File: config.mk
export PLATFORM = ihp-sg13g2
export DESIGN_NAME = qam16_mapper
export DESIGN_NICKNAME = d
export VERILOG_FILES = /design/src/rtl/qam_pkg.sv /design/src/rtl/sym_fifo.sv /design/src/rtl/qam16_mapper.sv
export SDC_FILE = /design/constraint.sdc
export NUM_CORES = 1
export LEC_CHECK = 0
export ABC_AREA = 1
export BUFFER_PORTS_ARGS = -buffer_cell sg13g2_buf_4
export CORE_ASPECT_RATIO = 0.9
export CORE_UTILIZATION = 44
export CTS_CLUSTER_DIAMETER = 150
export CTS_CLUSTER_SIZE = 7
export DETAILED_ROUTE_END_ITERATION = 8
export PLACE_DENSITY = 0.72
export SETUP_SLACK_MARGIN = 0.1
export SYNTH_ARGS = -nofsm -noshare
export SYNTH_HDL_FRONTEND = slang
export SYNTH_SLANG_ARGS = --single-unit
File: constraint.sdc
create_clock -name clock -period 1.3 [get_ports clock]
set_input_delay 0.26 -clock clock [delete_from_list [all_inputs] [get_ports clock]]
set_output_delay 0.26 -clock clock [all_outputs]
set_load 0.005 [all_outputs]
File: src/rtl/qam_pkg.sv
// Shared 16-QAM definitions: symbol width and the Gray-pair to amplitude-level table.
// The demapper uses the same table.
package qam_pkg;

  localparam int unsigned BITS_PER_SYM = 4;

  // Levels are in units of LEVEL: -3, -1, +1 or +3.
  typedef struct packed {
    logic signed [2:0] i;
    logic signed [2:0] q;
  } qam_sym_t;

  function automatic logic signed [2:0] gray_to_level(input logic [1:0] g);
    logic signed [2:0] lvl;
    unique case (g)
      2'b00:   lvl = -3'sd3;
      2'b01:   lvl = -3'sd1;
      2'b11:   lvl =  3'sd1;
      default: lvl =  3'sd3;
    endcase
    return lvl;
  endfunction

  // I comes from the first two bits received, Q from the last two.
  function automatic qam_sym_t map_nibble(input logic [BITS_PER_SYM-1:0] nib);
    qam_sym_t s;
    s.i = gray_to_level(nib[3:2]);
    s.q = gray_to_level(nib[1:0]);
    return s;
  endfunction

endpackage

File: src/rtl/sym_fifo.sv
// First-word-fall-through symbol FIFO with simultaneous push/pop.
// A push into a full FIFO is accepted only when a pop happens in the same cycle.
module sym_fifo #(
  parameter int unsigned WIDTH = 16,
  parameter int unsigned DEPTH = 4
) (
  input  logic             clk_i,
  input  logic             rst_ni,
  input  logic             push_i,
  input  logic [WIDTH-1:0] data_i,
  input  logic             pop_i,
  output logic [WIDTH-1:0] data_o,
  output logic             full_o,
  output logic             empty_o
);

  localparam int unsigned AW = $clog2(DEPTH);
  localparam int unsigned CW = AW + 1;

  if ((DEPTH < 2) || ((DEPTH & (DEPTH - 1)) != 0)) begin : g_depth_check
    $error("sym_fifo: DEPTH must be a power of two and at least 2");
  end

  logic [WIDTH-1:0] mem_q [DEPTH];
  logic [AW-1:0]    wr_ptr_q, rd_ptr_q;
  logic [CW-1:0]    count_q;
  logic             do_push, do_pop;

  assign empty_o = (count_q == '0);
  assign full_o  = (count_q == CW'(DEPTH));
  assign do_pop  = pop_i & ~empty_o;
  assign do_push = push_i & (~full_o | do_pop);
  assign data_o  = empty_o ? '0 : mem_q[rd_ptr_q];

  always_ff @(posedge clk_i or negedge rst_ni) begin
    if (!rst_ni) begin
      wr_ptr_q <= '0;
      rd_ptr_q <= '0;
      count_q  <= '0;
    end else begin
      if (do_push) wr_ptr_q <= wr_ptr_q + AW'(1);
      if (do_pop)  rd_ptr_q <= rd_ptr_q + AW'(1);
      unique case ({do_push, do_pop})
        2'b10:   count_q <= count_q + CW'(1);
        2'b01:   count_q <= count_q - CW'(1);
        default: count_q <= count_q;
      endcase
    end
  end

  // When full with a simultaneous pop, wr_ptr equals rd_ptr: the head is read out
  // combinationally this cycle and overwritten at the edge.
  always_ff @(posedge clk_i) begin
    if (do_push) mem_q[wr_ptr_q] <= data_i;
  end

endmodule

File: src/rtl/qam16_mapper.sv
// Collects strobed serial bits into 4-bit groups, Gray-maps each group to a signed
// 16-QAM I/Q pair and buffers it for a valid/ready consumer.
module qam16_mapper
  import qam_pkg::*;
#(
  parameter int AMP_W      = 8,
  parameter int LEVEL      = 32,
  parameter int FIFO_DEPTH = 4
) (
  input  logic                    clock,
  input  logic                    reset,
  input  logic                    data_in,
  input  logic                    data_change,
  input  logic                    align,
  input  logic                    sym_ready,
  output logic                    sym_valid,
  output logic signed [AMP_W-1:0] i_out,
  output logic signed [AMP_W-1:0] q_out,
  output logic                    overflow
);

  if ((AMP_W < 3) || (LEVEL < 1) || (3 * LEVEL > 2 ** (AMP_W - 1) - 1)) begin : g_param_check
    $error("qam16_mapper: 3*LEVEL must fit in a signed AMP_W sample");
  end

  logic [1:0]              cnt_q, cnt_d;
  logic [2:0]              shreg_q, shreg_d;
  logic                    overflow_q;
  logic                    push_req;
  logic [BITS_PER_SYM-1:0] nibble;
  qam_sym_t                lvl;
  logic signed [AMP_W-1:0] i_map, q_map;
  logic [2*AMP_W-1:0]      fifo_dout;
  logic                    fifo_full, fifo_empty, pop;

  // align overrides collection; a strobed bit in the same cycle starts the new group.
  always_comb begin
    cnt_d    = cnt_q;
    shreg_d  = shreg_q;
    push_req = 1'b0;
    nibble   = {shreg_q, data_in};
    if (align) begin
      cnt_d   = '0;
      shreg_d = '0;
      if (data_change) begin
        cnt_d   = 2'd1;
        shreg_d = {2'b00, data_in};
      end
    end else if (data_change) begin
      shreg_d = {shreg_q[1:0], data_in};
      if (cnt_q == 2'd3) begin
        push_req = 1'b1;
        cnt_d    = '0;
      end else begin
        cnt_d = cnt_q + 2'd1;
      end
    end
  end

  assign lvl   = map_nibble(nibble);
  assign i_map = AMP_W'(int'($signed(lvl.i)) * LEVEL);
  assign q_map = AMP_W'(int'($signed(lvl.q)) * LEVEL);

  always_ff @(posedge clock or negedge reset) begin
    if (!reset) begin
      cnt_q      <= '0;
      shreg_q    <= '0;
      overflow_q <= 1'b0;
    end else begin
      cnt_q   <= cnt_d;
      shreg_q <= shreg_d;
      if (push_req && fifo_full && !pop) overflow_q <= 1'b1;
    end
  end

  sym_fifo #(
    .WIDTH (2 * AMP_W),
    .DEPTH (FIFO_DEPTH)
  ) u_fifo (
    .clk_i   (clock),
    .rst_ni  (reset),
    .push_i  (push_req),
    .data_i  ({i_map, q_map}),
    .pop_i   (sym_ready),
    .data_o  (fifo_dout),
    .full_o  (fifo_full),
    .empty_o (fifo_empty)
  );

  assign sym_valid = ~fifo_empty;
  assign pop       = sym_valid & sym_ready;
  assign i_out     = fifo_dout[2*AMP_W-1:AMP_W];
  assign q_out     = fifo_dout[AMP_W-1:0];
  assign overflow  = overflow_q;

endmodule

==> impl_summary.md, run 1 <==
Power and ir drop
Summed over all nets, the switching power comes to 0.758 mW. In this run the power density over the cells is 941 mW/mm². The leakage power is 181 nW. The combinational share of power is 0.285. The switching fraction of total power is 0.249. The highest ir drop seen on vdd is 6.82 mV. The fraction of power consumed by sequential logic is 0.562.

Internal power comes to 2.29 mW. The share of total power dissipated in the clock network is 0.153.

STA
The final-report max-slew violation count came to 0. The number of hold violations in the final report was 0. Dividing the final minimum period by the clock period gives 0.884. Between clock sinks in the finished design, the worst skew comes to 3.41 ps. Headroom to the max-slew limit came out at 0.913. For the pin with the worst max-slew slack, the measured transition is 218 ps. The number of max-fanout violations in the final report was 0.

Setup violations remaining at the end of the flow were counted as 0. The final total negative setup slack is 0 ps. Static timing analysis puts the maximum clock frequency at 0.870 GHz. The tightest hold path in the finished design has a slack of 222 ps. The smallest clock period supported by the final layout is computed as 1150 ps. Setup repair after global routing could not meet its margin everywhere.

Cells and area
The library cells used most frequently in the layout, excluding fill and tap cells, are inv_1 (29), nand2_1 (29), dfrbpq_1 (28), o21ai_1 (25), buf_4 (22). For this run, the post-layout net count is 228. The filler cells instantiated in the layout total 331. The multi-input combinational cells in the finished layout cover a total of 987 µm². The final standard cell utilization of the core is 0.552. The number of antenna diodes in the final layout is 0. In the final layout, the share of cells above drive strength 1 is 0.202. Registers take 0.00142 mm². The layout overhead on the synthesized area is 21.5%.

Logic synthesis
Averaged over all synthesized cells, the footprint is 15.0 µm². For this run, the number of Yosys warnings is 1. The post-synthesis cell type count is 19. Synthesis handed over a netlist of 178 instances.

For this run, the register share of the synthesized area comes to 0.534. After synthesis, the cell types taking the most area are dfrbpq_1 (53%), o21ai_1 (8.5%), nand2_1 (8.2%). The share of synthesized area in the top cell type comes to 0.534. The count of state elements after synthesis is 29. The netlist area before placement is 0.00266 mm².

The cell taking the most area after synthesis is dfrbpq_1.

Clock tree
In this run the number of H-tree levels came out at 3. The number of sinks handled by clock tree synthesis is 29. The maximum number of buffers from clock root to sink is 2. After clock tree synthesis, the clock-pin slew on the worst setup and hold paths is 40 ps.

The number of buffers added by the clock tree synthesis step is 9. TritonCTS built the clock tree. The master cell of the clock root buffer is buf_4. The later pin in the worst-skew pair is clocked with a latency of 210 ps.

The number of hold-repair buffers added at the cts stage is 0.

Setup path
The worst setup path is captured at an output pin. The highest net fanout along the worst path is 4. STA classifies the critical path startpoint as a register. STA puts the critical path data required time at 1040 ps. At the worst endpoint, the arrival time is 890 ps. The class of the most critical setup path is reg2out.

Floorplanning
For this design the top-level I/O count stands at 24. The initial utilization of the core area, before any placement, comes to 0.454. The placement row count is 19. The flow inserted 0 tap cells. The height of the die is 109 µm. The die is 117 µm wide. The die covers 0.0127 mm². After floorplanning, the core was sized to cover 0.00586 mm².

Place
In this run the tool buffered the top-level ports with 13 buffer cells. The half-perimeter wire length after detailed placement is 3.36 mm. The last weighted congestion value of the routability-driven placer is 0.491.

GRT
The first-pass GRT wire length is 7.05 mm. The number of global-route vias before repair came to 1167. The total grt overflow is 0. The number of antenna violations at the first check in global routing is 0.

For this run, the total global-route usage over all layers was measured as 0.0513. The largest net degree at the start of global routing is 9.

Route
In this run the remaining antenna-violating nets after routing total 0. For this block, wires on Metal2 add up to 2.51 mm. The wire length on Metal4 is 35 µm. The number of iterations in the first detailed-routing pass is 4.

The detailed-route vias per instance is 5.00. The DRC marker count from the first detailed-route iteration is 53. The remaining routing DRC violations is 0. The detailed-route wire length is 4.39 mm. The detailed-routed wire length on Metal3 is 1.84 mm.

The final route contains 1116 vias. The routed wirelength normalized by instance count is 19.7 µm.

Flow run
The max-capacitance violation count is 0.

Hold path
The worst hold path belongs to the class in2reg.

Run status
The run finished with clean final reports.
layout make-up:
type	count	area share
clock inverter	3	0.00505
inverter	29	0.0527
sequential	29	0.440
tie	26	0.0583
timing repair buffer	24	0.0987
clock buffer	9	0.0404
multi-input combinational	103	0.305
repair_timing:
action                                  CTS  global route
resized for setup                         6            10
endpoints found under the setup margin    4            10
setup buffers                             2             2
pin swaps                                 0             2
worst paths after layout:
path	from	end	cells past startpoint	slack, ps
worst min-delay path	data_in	shreg_q[0]	3	220
worst min register to register	overflow	overflow	1	290
worst max register to register	u_fifo.count_q[0]	u_fifo.mem_q[3][4]	8	220
worst max-delay path	u_fifo.rd_ptr_q[0]	i_out[6]	5	150
max in group asynchronous	reset	shreg_q[2]	2	760
min in group asynchronous	reset	u_fifo.count_q[2]	1	250
critical path: stages (launching register included):
cell and delay, ps:
dfrbpq_2 210, buf_1 110, a21oi_1 100, o21ai_1 80, a21oi_2 90, buf_4 100
flip-flops by register name, indices dropped and copies added, names as in the netlist:
signal	count
cnt_q	2
overflow	1
u_fifo.wr_ptr_q	2
shreg_q	3
u_fifo.mem_q	16
u_fifo.count_q	3
u_fifo.rd_ptr_q	2
routing by layer:
layer / up-vias / share of wire / global-route usage
Metal2: 478 / 0.57 / 0.132
Metal5: - / 0 / 0
Metal3: 4 / 0.42 / 0.0796
Metal4: 0 / 0.0080 / 0
Metal1: 634 / - / -
power by group through the flow:
stage / registers, mW / clock network, mW / logic (mW)
after floorplan: 1.67 / 0 / 0.478
after global routing: 1.73 / 0.521 / 0.979
after detailed placement: 1.72 / 0 / 0.744
final: 1.71 / 0.464 / 0.869
after CTS: 1.71 / 0.481 / 0.793
after global placement: 1.71 / 0 / 0.723
per-stage QoR:
stage	worst slack [ps]	cells	cell area, µm²	total power, mW
finish	151	223	3240	3.05
global route	59.5	223	3240	3.23
CTS	111	221	3150	2.98
detailed placement	64.0	207	2970	2.47
global placement	111	207	2970	2.43
floorplan	298	202	2840	2.14
synthesized netlist by cell type:
| cell | instances |
|---|---|
| nand2_1 | 30 |
| dfrbpq_1 | 29 |
| inv_1 | 27 |
| o21ai_1 | 25 |
| a21oi_1 | 16 |
| buf_1 | 15 |
| nor2_1 | 7 |
| a21o_1 | 6 |
| xor2_1 | 5 |
| nor2_2 | 4 |
| nand3_1 | 3 |
| nand2_2 | 2 |
| nor3_2 | 2 |
| xnor2_1 | 2 |
| and2_1 | 1 |
| inv_2 | 1 |
| inv_4 | 1 |
| tiehi | 1 |
| tielo | 1 |
logic make-up (layout without fill, tap and decap cells):
logic type | Yosys count | in the layout | share of synthesized area
AOI/OAI and AO/OA | 47 | 47 | 0.168
xor gates and xnor gates | 7 | 7 | 0.0382
buffers and inverters | 44 | 65 | 0.103
DFF | 29 | 29 | 0.534
other | 2 | 26 | 0.00545
and+or+nand+nor | 49 | 49 | 0.151
Power figures use the tool's default switching activity.
==> run 2: changes to the inputs <==
Settings changed: SETUP_SLACK_MARGIN 0.1 to 0.5.
==> run 2 against run 1 <==
Compared with the run above: global-route usage grew 0.24 points; sequential share of layout area fell by 3.6 points; critical path depth did not move; final area grew 9.4%; total power increased by 6.2%; non-clock buffer count increased by 18; clock skew is 0.52 ps higher; flip-flop and latch count is the same.
==> impl_summary.md, run 2 (same netlist as run 1, synthesis figures left out) <==
Cells and area
The flip-flop count of the largest register, all copies and words added is 16. The count of placed standard cells in the final layout, fillers left out is 241. The top cell types in the final layout, fill and taps aside, are inv_1 (27), o21ai_1 (25), dfrbpq_1 (24), buf_4 (22), nand2_1 (17). In the final layout, the registers with the most flip-flops are u_fifo.mem_q x16, shreg_q x3, u_fifo.count_q x3. Of the cells placed in the final design, the portion with a size suffix greater than 1 is 0.340. The layout overhead on the synthesized area is 33.0%.

The register with the most flip-flops is u_fifo.mem_q. Fill cells in the final layout number 321. The net total in the final layout is 246. Leaving out fill and tap cells, the most frequent cell in the layout is inv_1. The number of antenna diodes in the final layout is 0.

Clock tree
The number of buffers added by the clock tree synthesis step is 9. The number of H-tree levels is 3. The number of hold-repair buffers added at the cts stage is 0. The clock passes through at most 2 buffers. After clock tree synthesis, the clock-pin slew on the worst setup and hold paths is 40 ps. TritonCTS built the clock tree. The tree is rooted in a buf_4. The later pin in the worst-skew pair is clocked with a latency of 220 ps. The number of sinks handled by clock tree synthesis is 29.

GRT
The aggregate global-route resource usage is 0.0537. Entering global routing, the biggest net connects 9 pins. The first global-routing pass estimated 7.47 mm of wire. The number of global-route vias before repair is 1283. The number of antenna violations at the first check in global routing is 0. The total grt overflow is 0.

Route
The remaining routing DRC violations is 0. After detailed routing, the average wire length per cell comes to 18.9 µm. Wire segments on Metal4 add up to 81 µm in the final route. The post-detailed-route count of antenna-violating nets is 0. After detailed routing, the Metal3 layer carries 1.97 mm of wire. The pre-antenna-repair detailed-routing pass consisted of 4 iterations. The detailed-route vias per instance is 4.89. The final layout contains routed wiring with a total length of 4.55 mm. The count of vias placed by the detailed router is 1179. In this run, the number of DRC markers left after iteration 0 of detailed routing was 41. The total routed wire length on the Metal2 layer is 2.50 mm.

Place
The total instance count after detailed placement is 207. Once detailed placement completed, the half-perimeter wirelength came to 3.09 mm. The last weighted congestion value of the routability-driven placer is 0.467. The count of buffers added on input and output ports is 13.

Power and ir drop
The switching power summed over all nets is 0.825 mW. The total power draw is 3.23 mW. The internal power summed over all cells is 2.41 mW. The highest ir drop seen on vdd is 12.0 mV. Of the total power, the share spent switching nets is 0.255. The leakage power is 167 nW.

Of the total power, combinational logic draws 0.319. Of the total power, registers draw 0.533. Of the total power, the clock network draws 0.148.

The ratio of total power to cell area is 914 mW/mm².

Floorplanning
The floorplan has 19 rows. The floorplan step set the die width to 117 µm. During tapcell insertion the tool placed 0 well taps. 24 I/O pins were placed. The height of the die is 109 µm. After floorplanning, the core was sized to cover 0.00586 mm². The die covers 0.0127 mm². For this configuration, the core starts out at a cell density of 0.454.

Setup path
The startpoint type of the worst setup path is a register. The capturing element type of the critical path is an output pin. The worst setup path is of the reg2out kind.

STA puts the critical path data required time at 1040 ps. The arrival time at the worst endpoint is 890 ps. The highest net fanout along the worst path is 8.

Hold path
The worst hold path belongs to the class in2reg.

STA
In the final timing run, aggregate negative setup slack is 0 ps. For the final database, setup skew stands at 3.93 ps. On the final layout, the worst hold slack is 207 ps. The actual transition at the worst max-transition pin is 270 ps. Derived from the worst setup path, the maximum achievable clock frequency is 0.871 GHz. The final critical-path share of the clock period is 0.883. The clock period minus worst slack is 1150 ps. The final-report max-slew violation count came to 0.

The relative slew slack is 0.892. The final count of negative-setup-slack endpoints is 0. The number of max-fanout violations in the final report is 0.

Setup repair after global routing could not meet its margin everywhere. The number of hold violations in the final report is 0.

Run status
The run finished with clean final reports.

Flow run
Max-cap violations in this run came to 0.
[run 2: stage by stage]
step | util | setup slack (ps) | instance area [µm²]
CTS | 0.587 | 136 | 3440
floorplan | - | 301 | 2870
global placement | 0.509 | 125 | 2980
detailed placement | 0.509 | 98.1 | 2980
global route | 0.604 | 95.0 | 3540
finish | 0.604 | 152 | 3540
[run 2: layout make-up]
cell class / count / area [µm²] / share of cell area
flip-flops and latches: 29 / 1430 / 0.404
multi-input cells: 103 / 1070 / 0.302
repair buffers: 42 / 526 / 0.149
tie cells: 26 / 189 / 0.0533
inverters: 29 / 178 / 0.0502
clock buffers: 9 / 131 / 0.0369
clock inverters: 3 / 16.3 / 0.00461
[run 2: worst max-delay path: stages, from the launching register on]
cell	delay (ps)
dfrbpq_2	230
buf_8	100
o21ai_1	60
a21o_1	120
a21oi_2	80
buf_8	90
[run 2: timing repair]
item                       4_1_cts  5_1_grt
setup endpoints to repair       28       29
pin swaps                        7        9
setup buffers                   16        6
resized for setup               43       10
cloned                           0        0
[run 2: metal layers]
metal	up-vias	global-route usage	part of all wire
Metal2	493	0.139	0.55
Metal4	0	0	0.018
Metal3	15	0.0826	0.43
Metal1	671	-	-
Metal5	-	0	0
[run 2: path summary, 6_finish.rpt]
path	start	end	slack, ps	cells past startpoint
max	u_fifo.rd_ptr_q[0]	i_out[7]	150	5
min	data_in	shreg_q[0]	210	3
max reg2reg	u_fifo.count_q[0]	u_fifo.mem_q[0][2]	280	11
min reg2reg	overflow	overflow	290	1
max in group asynchronous	reset	u_fifo.count_q[0]	780	2
min in group asynchronous	reset	cnt_q[0]	250	1
[run 2: power groups by stage]
| stage | Combinational, mW | Sequential, mW | Clock, mW |
|---|---|---|---|
| global placement | 0.726 | 1.71 | 0 |
| finish | 1.03 | 1.72 | 0.480 |
| detailed placement | 0.735 | 1.71 | 0 |
| floorplan | 0.513 | 1.67 | 0 |
| global route | 1.14 | 1.75 | 0.532 |
| CTS | 0.953 | 1.72 | 0.490 |
==> run 3: changes to the inputs <==
Settings changed: ABC_AREA 1 to unset, PLACE_DENSITY 0.72 to 0.73.
==> run 3 against run 2 <==
Compared with the run above: combinational power shrank 62%; hold slack lost 19 ps; sequential power shrank 8%; flip-flop and latch count is the same; non-clock buffer count grew 10.
==> impl_summary.md, run 3 <==
STA
The number of hold violations in the final report is 0. In the final timing run, aggregate negative setup slack is 0 ps. The worst path in the final design needs a cycle of 1140 ps, including I/O delays and setup. For the pin with the worst max-slew slack, the measured transition is 247 ps. The highest attainable clock frequency is 0.879 GHz.

The final-report max-slew violation count is 0. The worst pin sits at a relative slew slack of 0.901. Setup repair after global routing could not meet its margin everywhere. The final count of negative-setup-slack endpoints is 0. Of the available clock period, the critical path in the final layout requires 0.875. The number of max-fanout violations in the final report is 0.

The setup skew after layout is 4.74 ps. The final worst-path setup slack is 162 ps.

Cells and area
0 antenna diodes ended up in the layout. Leaving out fill and tap cells, the most frequent cells in the layout are buf_4 (26), dfrbpq_1 (23), buf_1 (20), mux2_1 (16), tiehi (16). The register with the most flip-flops in the layout has 16 of them. The largest registers in the layout are u_fifo.mem_q x16, shreg_q x3, u_fifo.count_q x3.

Counting flops per register, the top entry is u_fifo.mem_q. In the final design database the tool counted 211 nets. At the end of the flow the core is filled with cells to 0.609.

The commonest non-fill, non-tap cell in the layout is buf_4. Relative to the synthesized area, the layout overhead comes to 34.3%. Of the cells placed in the final design, the portion with a size suffix greater than 1 is 0.277.

Floorplanning
During tapcell insertion the tool placed 0 well taps. The height of the die is 109 µm. The die covers 0.0127 mm². The area of the core is 0.00583 mm². Row generation in the floorplan step produced 19 rows. The number of top-level design ports is 24. The floorplan step set the die width to 117 µm. For this configuration, the core starts out at a cell density of 0.454.

Setup path
The required time of the critical path is 1040 ps. Data arrives at the worst endpoint at 880 ps. The critical path in this run is classified as reg2out. STA classifies the critical path startpoint as a register. The highest net fanout along the worst path is 5.

The critical path launch point is u_fifo.rd_ptr_q[0]. The worst register-to-register path begins at u_fifo.count_q[2]. The capturing element type of the critical path is an output pin.

Run status
The run finished with clean final reports.

Logic synthesis
The count of mapped cells out of synthesis is 133. The most used flip-flop cell after synthesis is dfrbpq_1. For this run, the number of Yosys warnings is 1. In the synthesized netlist, the cells that appear most often are dfrbpq_1 (29), mux2_1 (16), buf_1 (14), inv_1 (10). Yosys attributes the largest share of cell area to dfrbpq_1 (54%), mux2_1 (11%), mux4_1 (5.8%).

The most frequent cell after synthesis is dfrbpq_1. Counting distinct cell types in the post-synthesis netlist gives 27. Of the post-synthesis cell area, the dominant cell type holds 0.537. The count of state elements after synthesis is 29.

Averaged over all synthesized cells, the footprint is 19.9 µm². For this run, the register share of the synthesized area comes to 0.537. The netlist area before placement is 0.00264 mm². Of all cell types, the one taking the most synthesized area is dfrbpq_1.

Clock tree
The tree is rooted in a buf_4. The clock passes through at most 2 buffers. CTS built an H-tree with a depth of 3. The number of clock buffers added by TritonCTS is 9. The clock transition at the registers of the reported paths is 40 ps.

TritonCTS built the clock tree. Clock tree synthesis found a total of 29 sinks. The number of hold-repair buffers added at the cts stage is 0.

The later pin in the worst-skew pair is clocked with a latency of 220 ps.

Power and ir drop
The highest ir drop seen on vdd is 5.13 mV. The completed layout was analyzed and its total power is 2.47 mW. The ratio of total power to cell area is 695 mW/mm². The leakage power is 166 nW.

Route
The count of vias placed by the detailed router is 1188. The number of iterations in the first detailed-routing pass is 4. The detailed-route wire length is 4.99 mm. The detailed-route vias per instance is 5.77. After detailed routing, the average wire length per cell comes to 24.2 µm.

The DRC marker count from the first detailed-route iteration is 130. The count of nets left with antenna violations once routing finished came out at 0. In the routed design, unresolved DRC markers number 0.

GRT
The number of global-route vias before repair is 1203. The first-pass GRT wire length is 7.84 mm. Entering global routing, the biggest net connects 9 pins.

In the global route stage, Metal2 resource usage came out at 0.151. The peak-usage layer in the global routing report is Metal2. The routing usage on Metal4 is 0. The aggregate global-route resource usage is 0.0585. The total overflow left after global routing is 0. For this run, global-route usage on Metal3 was measured as 0.0907. The number of antenna violations at the first check in global routing was 0.

Hold path
The classification of the worst-slack hold path is in2reg. The worst hold path begins at align.

Place
Summed over all nets, the half-perimeter wirelength after detailed placement is 3.11 mm. The port buffer count is 13. The placement-stage worst setup slack is 5.96 ps. At the end of routability-driven placement, the weighted congestion stood at 0.576.

Flow run
Max-cap violations in this run came to 0.
-- run 3: cell types whose count changed after synthesis, moves of 3 or more --
cell	change
nand4_1	+5
inv_1	-17
a21oi_1	-12
a21o_1	-4
and2_1	+5
nor2_1	-4
nor3_1	+4
nand2_1	-25
nor2_2	-3
mux2_1	+16
nand2b_1	+3
o21ai_1	-19
mux4_1	+4
-- run 3: worst max-delay path: stages, from the launching register on --
cell,delay [ps]
dfrbpq_2,260
mux4_1,250
and2_1,80
buf_4,70
-- run 3: kinds of logic after synthesis --
group / after synthesis / share of synthesized area
flip-flops: 29 / 0.537
multiplexers: 20 / 0.167
AO/OA/AOI/OAI: 13 / 0.0494
AND/OR/NAND/NOR: 36 / 0.128
buffers and inverters: 25 / 0.0679
XOR/XNOR: 8 / 0.0439
other: 2 / 0.00549
-- run 3: final timing paths --
| kind | to | slack, ps | cells after the start |
|---|---|---|---|
| max | q_out[7] | 160 | 3 |
| min | shreg_q[1] | 190 | 2 |
| max reg2reg | u_fifo.mem_q[0][1] | 270 | 7 |
| min reg2reg | overflow | 290 | 2 |
| max in group asynchronous | shreg_q[0] | 750 | 2 |
| min in group asynchronous | u_fifo.wr_ptr_q[0] | 240 | 1 |
-- run 3: area by class of cell --
| class | count | area [µm²] |
|---|---|---|
| fillers | 299 | 2280 |
| tie cells | 26 | 189 |
| repair buffers | 52 | 651 |
| clock buffers | 9 | 131 |
| clock inverters | 3 | 16.3 |
| inverters | 10 | 74.4 |
| multi-input cells | 77 | 1060 |
| flip-flops and latches | 29 | 1430 |
-- run 3: repair_timing --
action / CTS / global route
setup endpoints to repair: 29 / 31
gates resized for setup: 23 / 12
setup buffers: 29 / 5
pin swaps: 12 / 9
-- run 3: power by group --
part	switching, mW	total, mW	internal [mW]
Sequential	0.120	1.59	1.47
Clock	0.228	0.488	0.260
Combinational	0.113	0.390	0.276
-- run 3: metrics by stage --
stage / hold slack, ps / cell area (µm²) / cells
after global routing: 168 / 3550 / 206
after CTS: 171 / 3440 / 201
final: 189 / 3550 / 206
after global placement: 275 / 2920 / 160
after floorplan: 267 / 2860 / 157
after detailed placement: 278 / 2920 / 160
-- run 3: layer usage --
metal | vias up | routed length (µm)
Metal1 | 592 | -
Metal2 | 553 | 2720
Metal3 | 43 | 2080
Metal4 | 0 | 191
Metal5 | - | 0
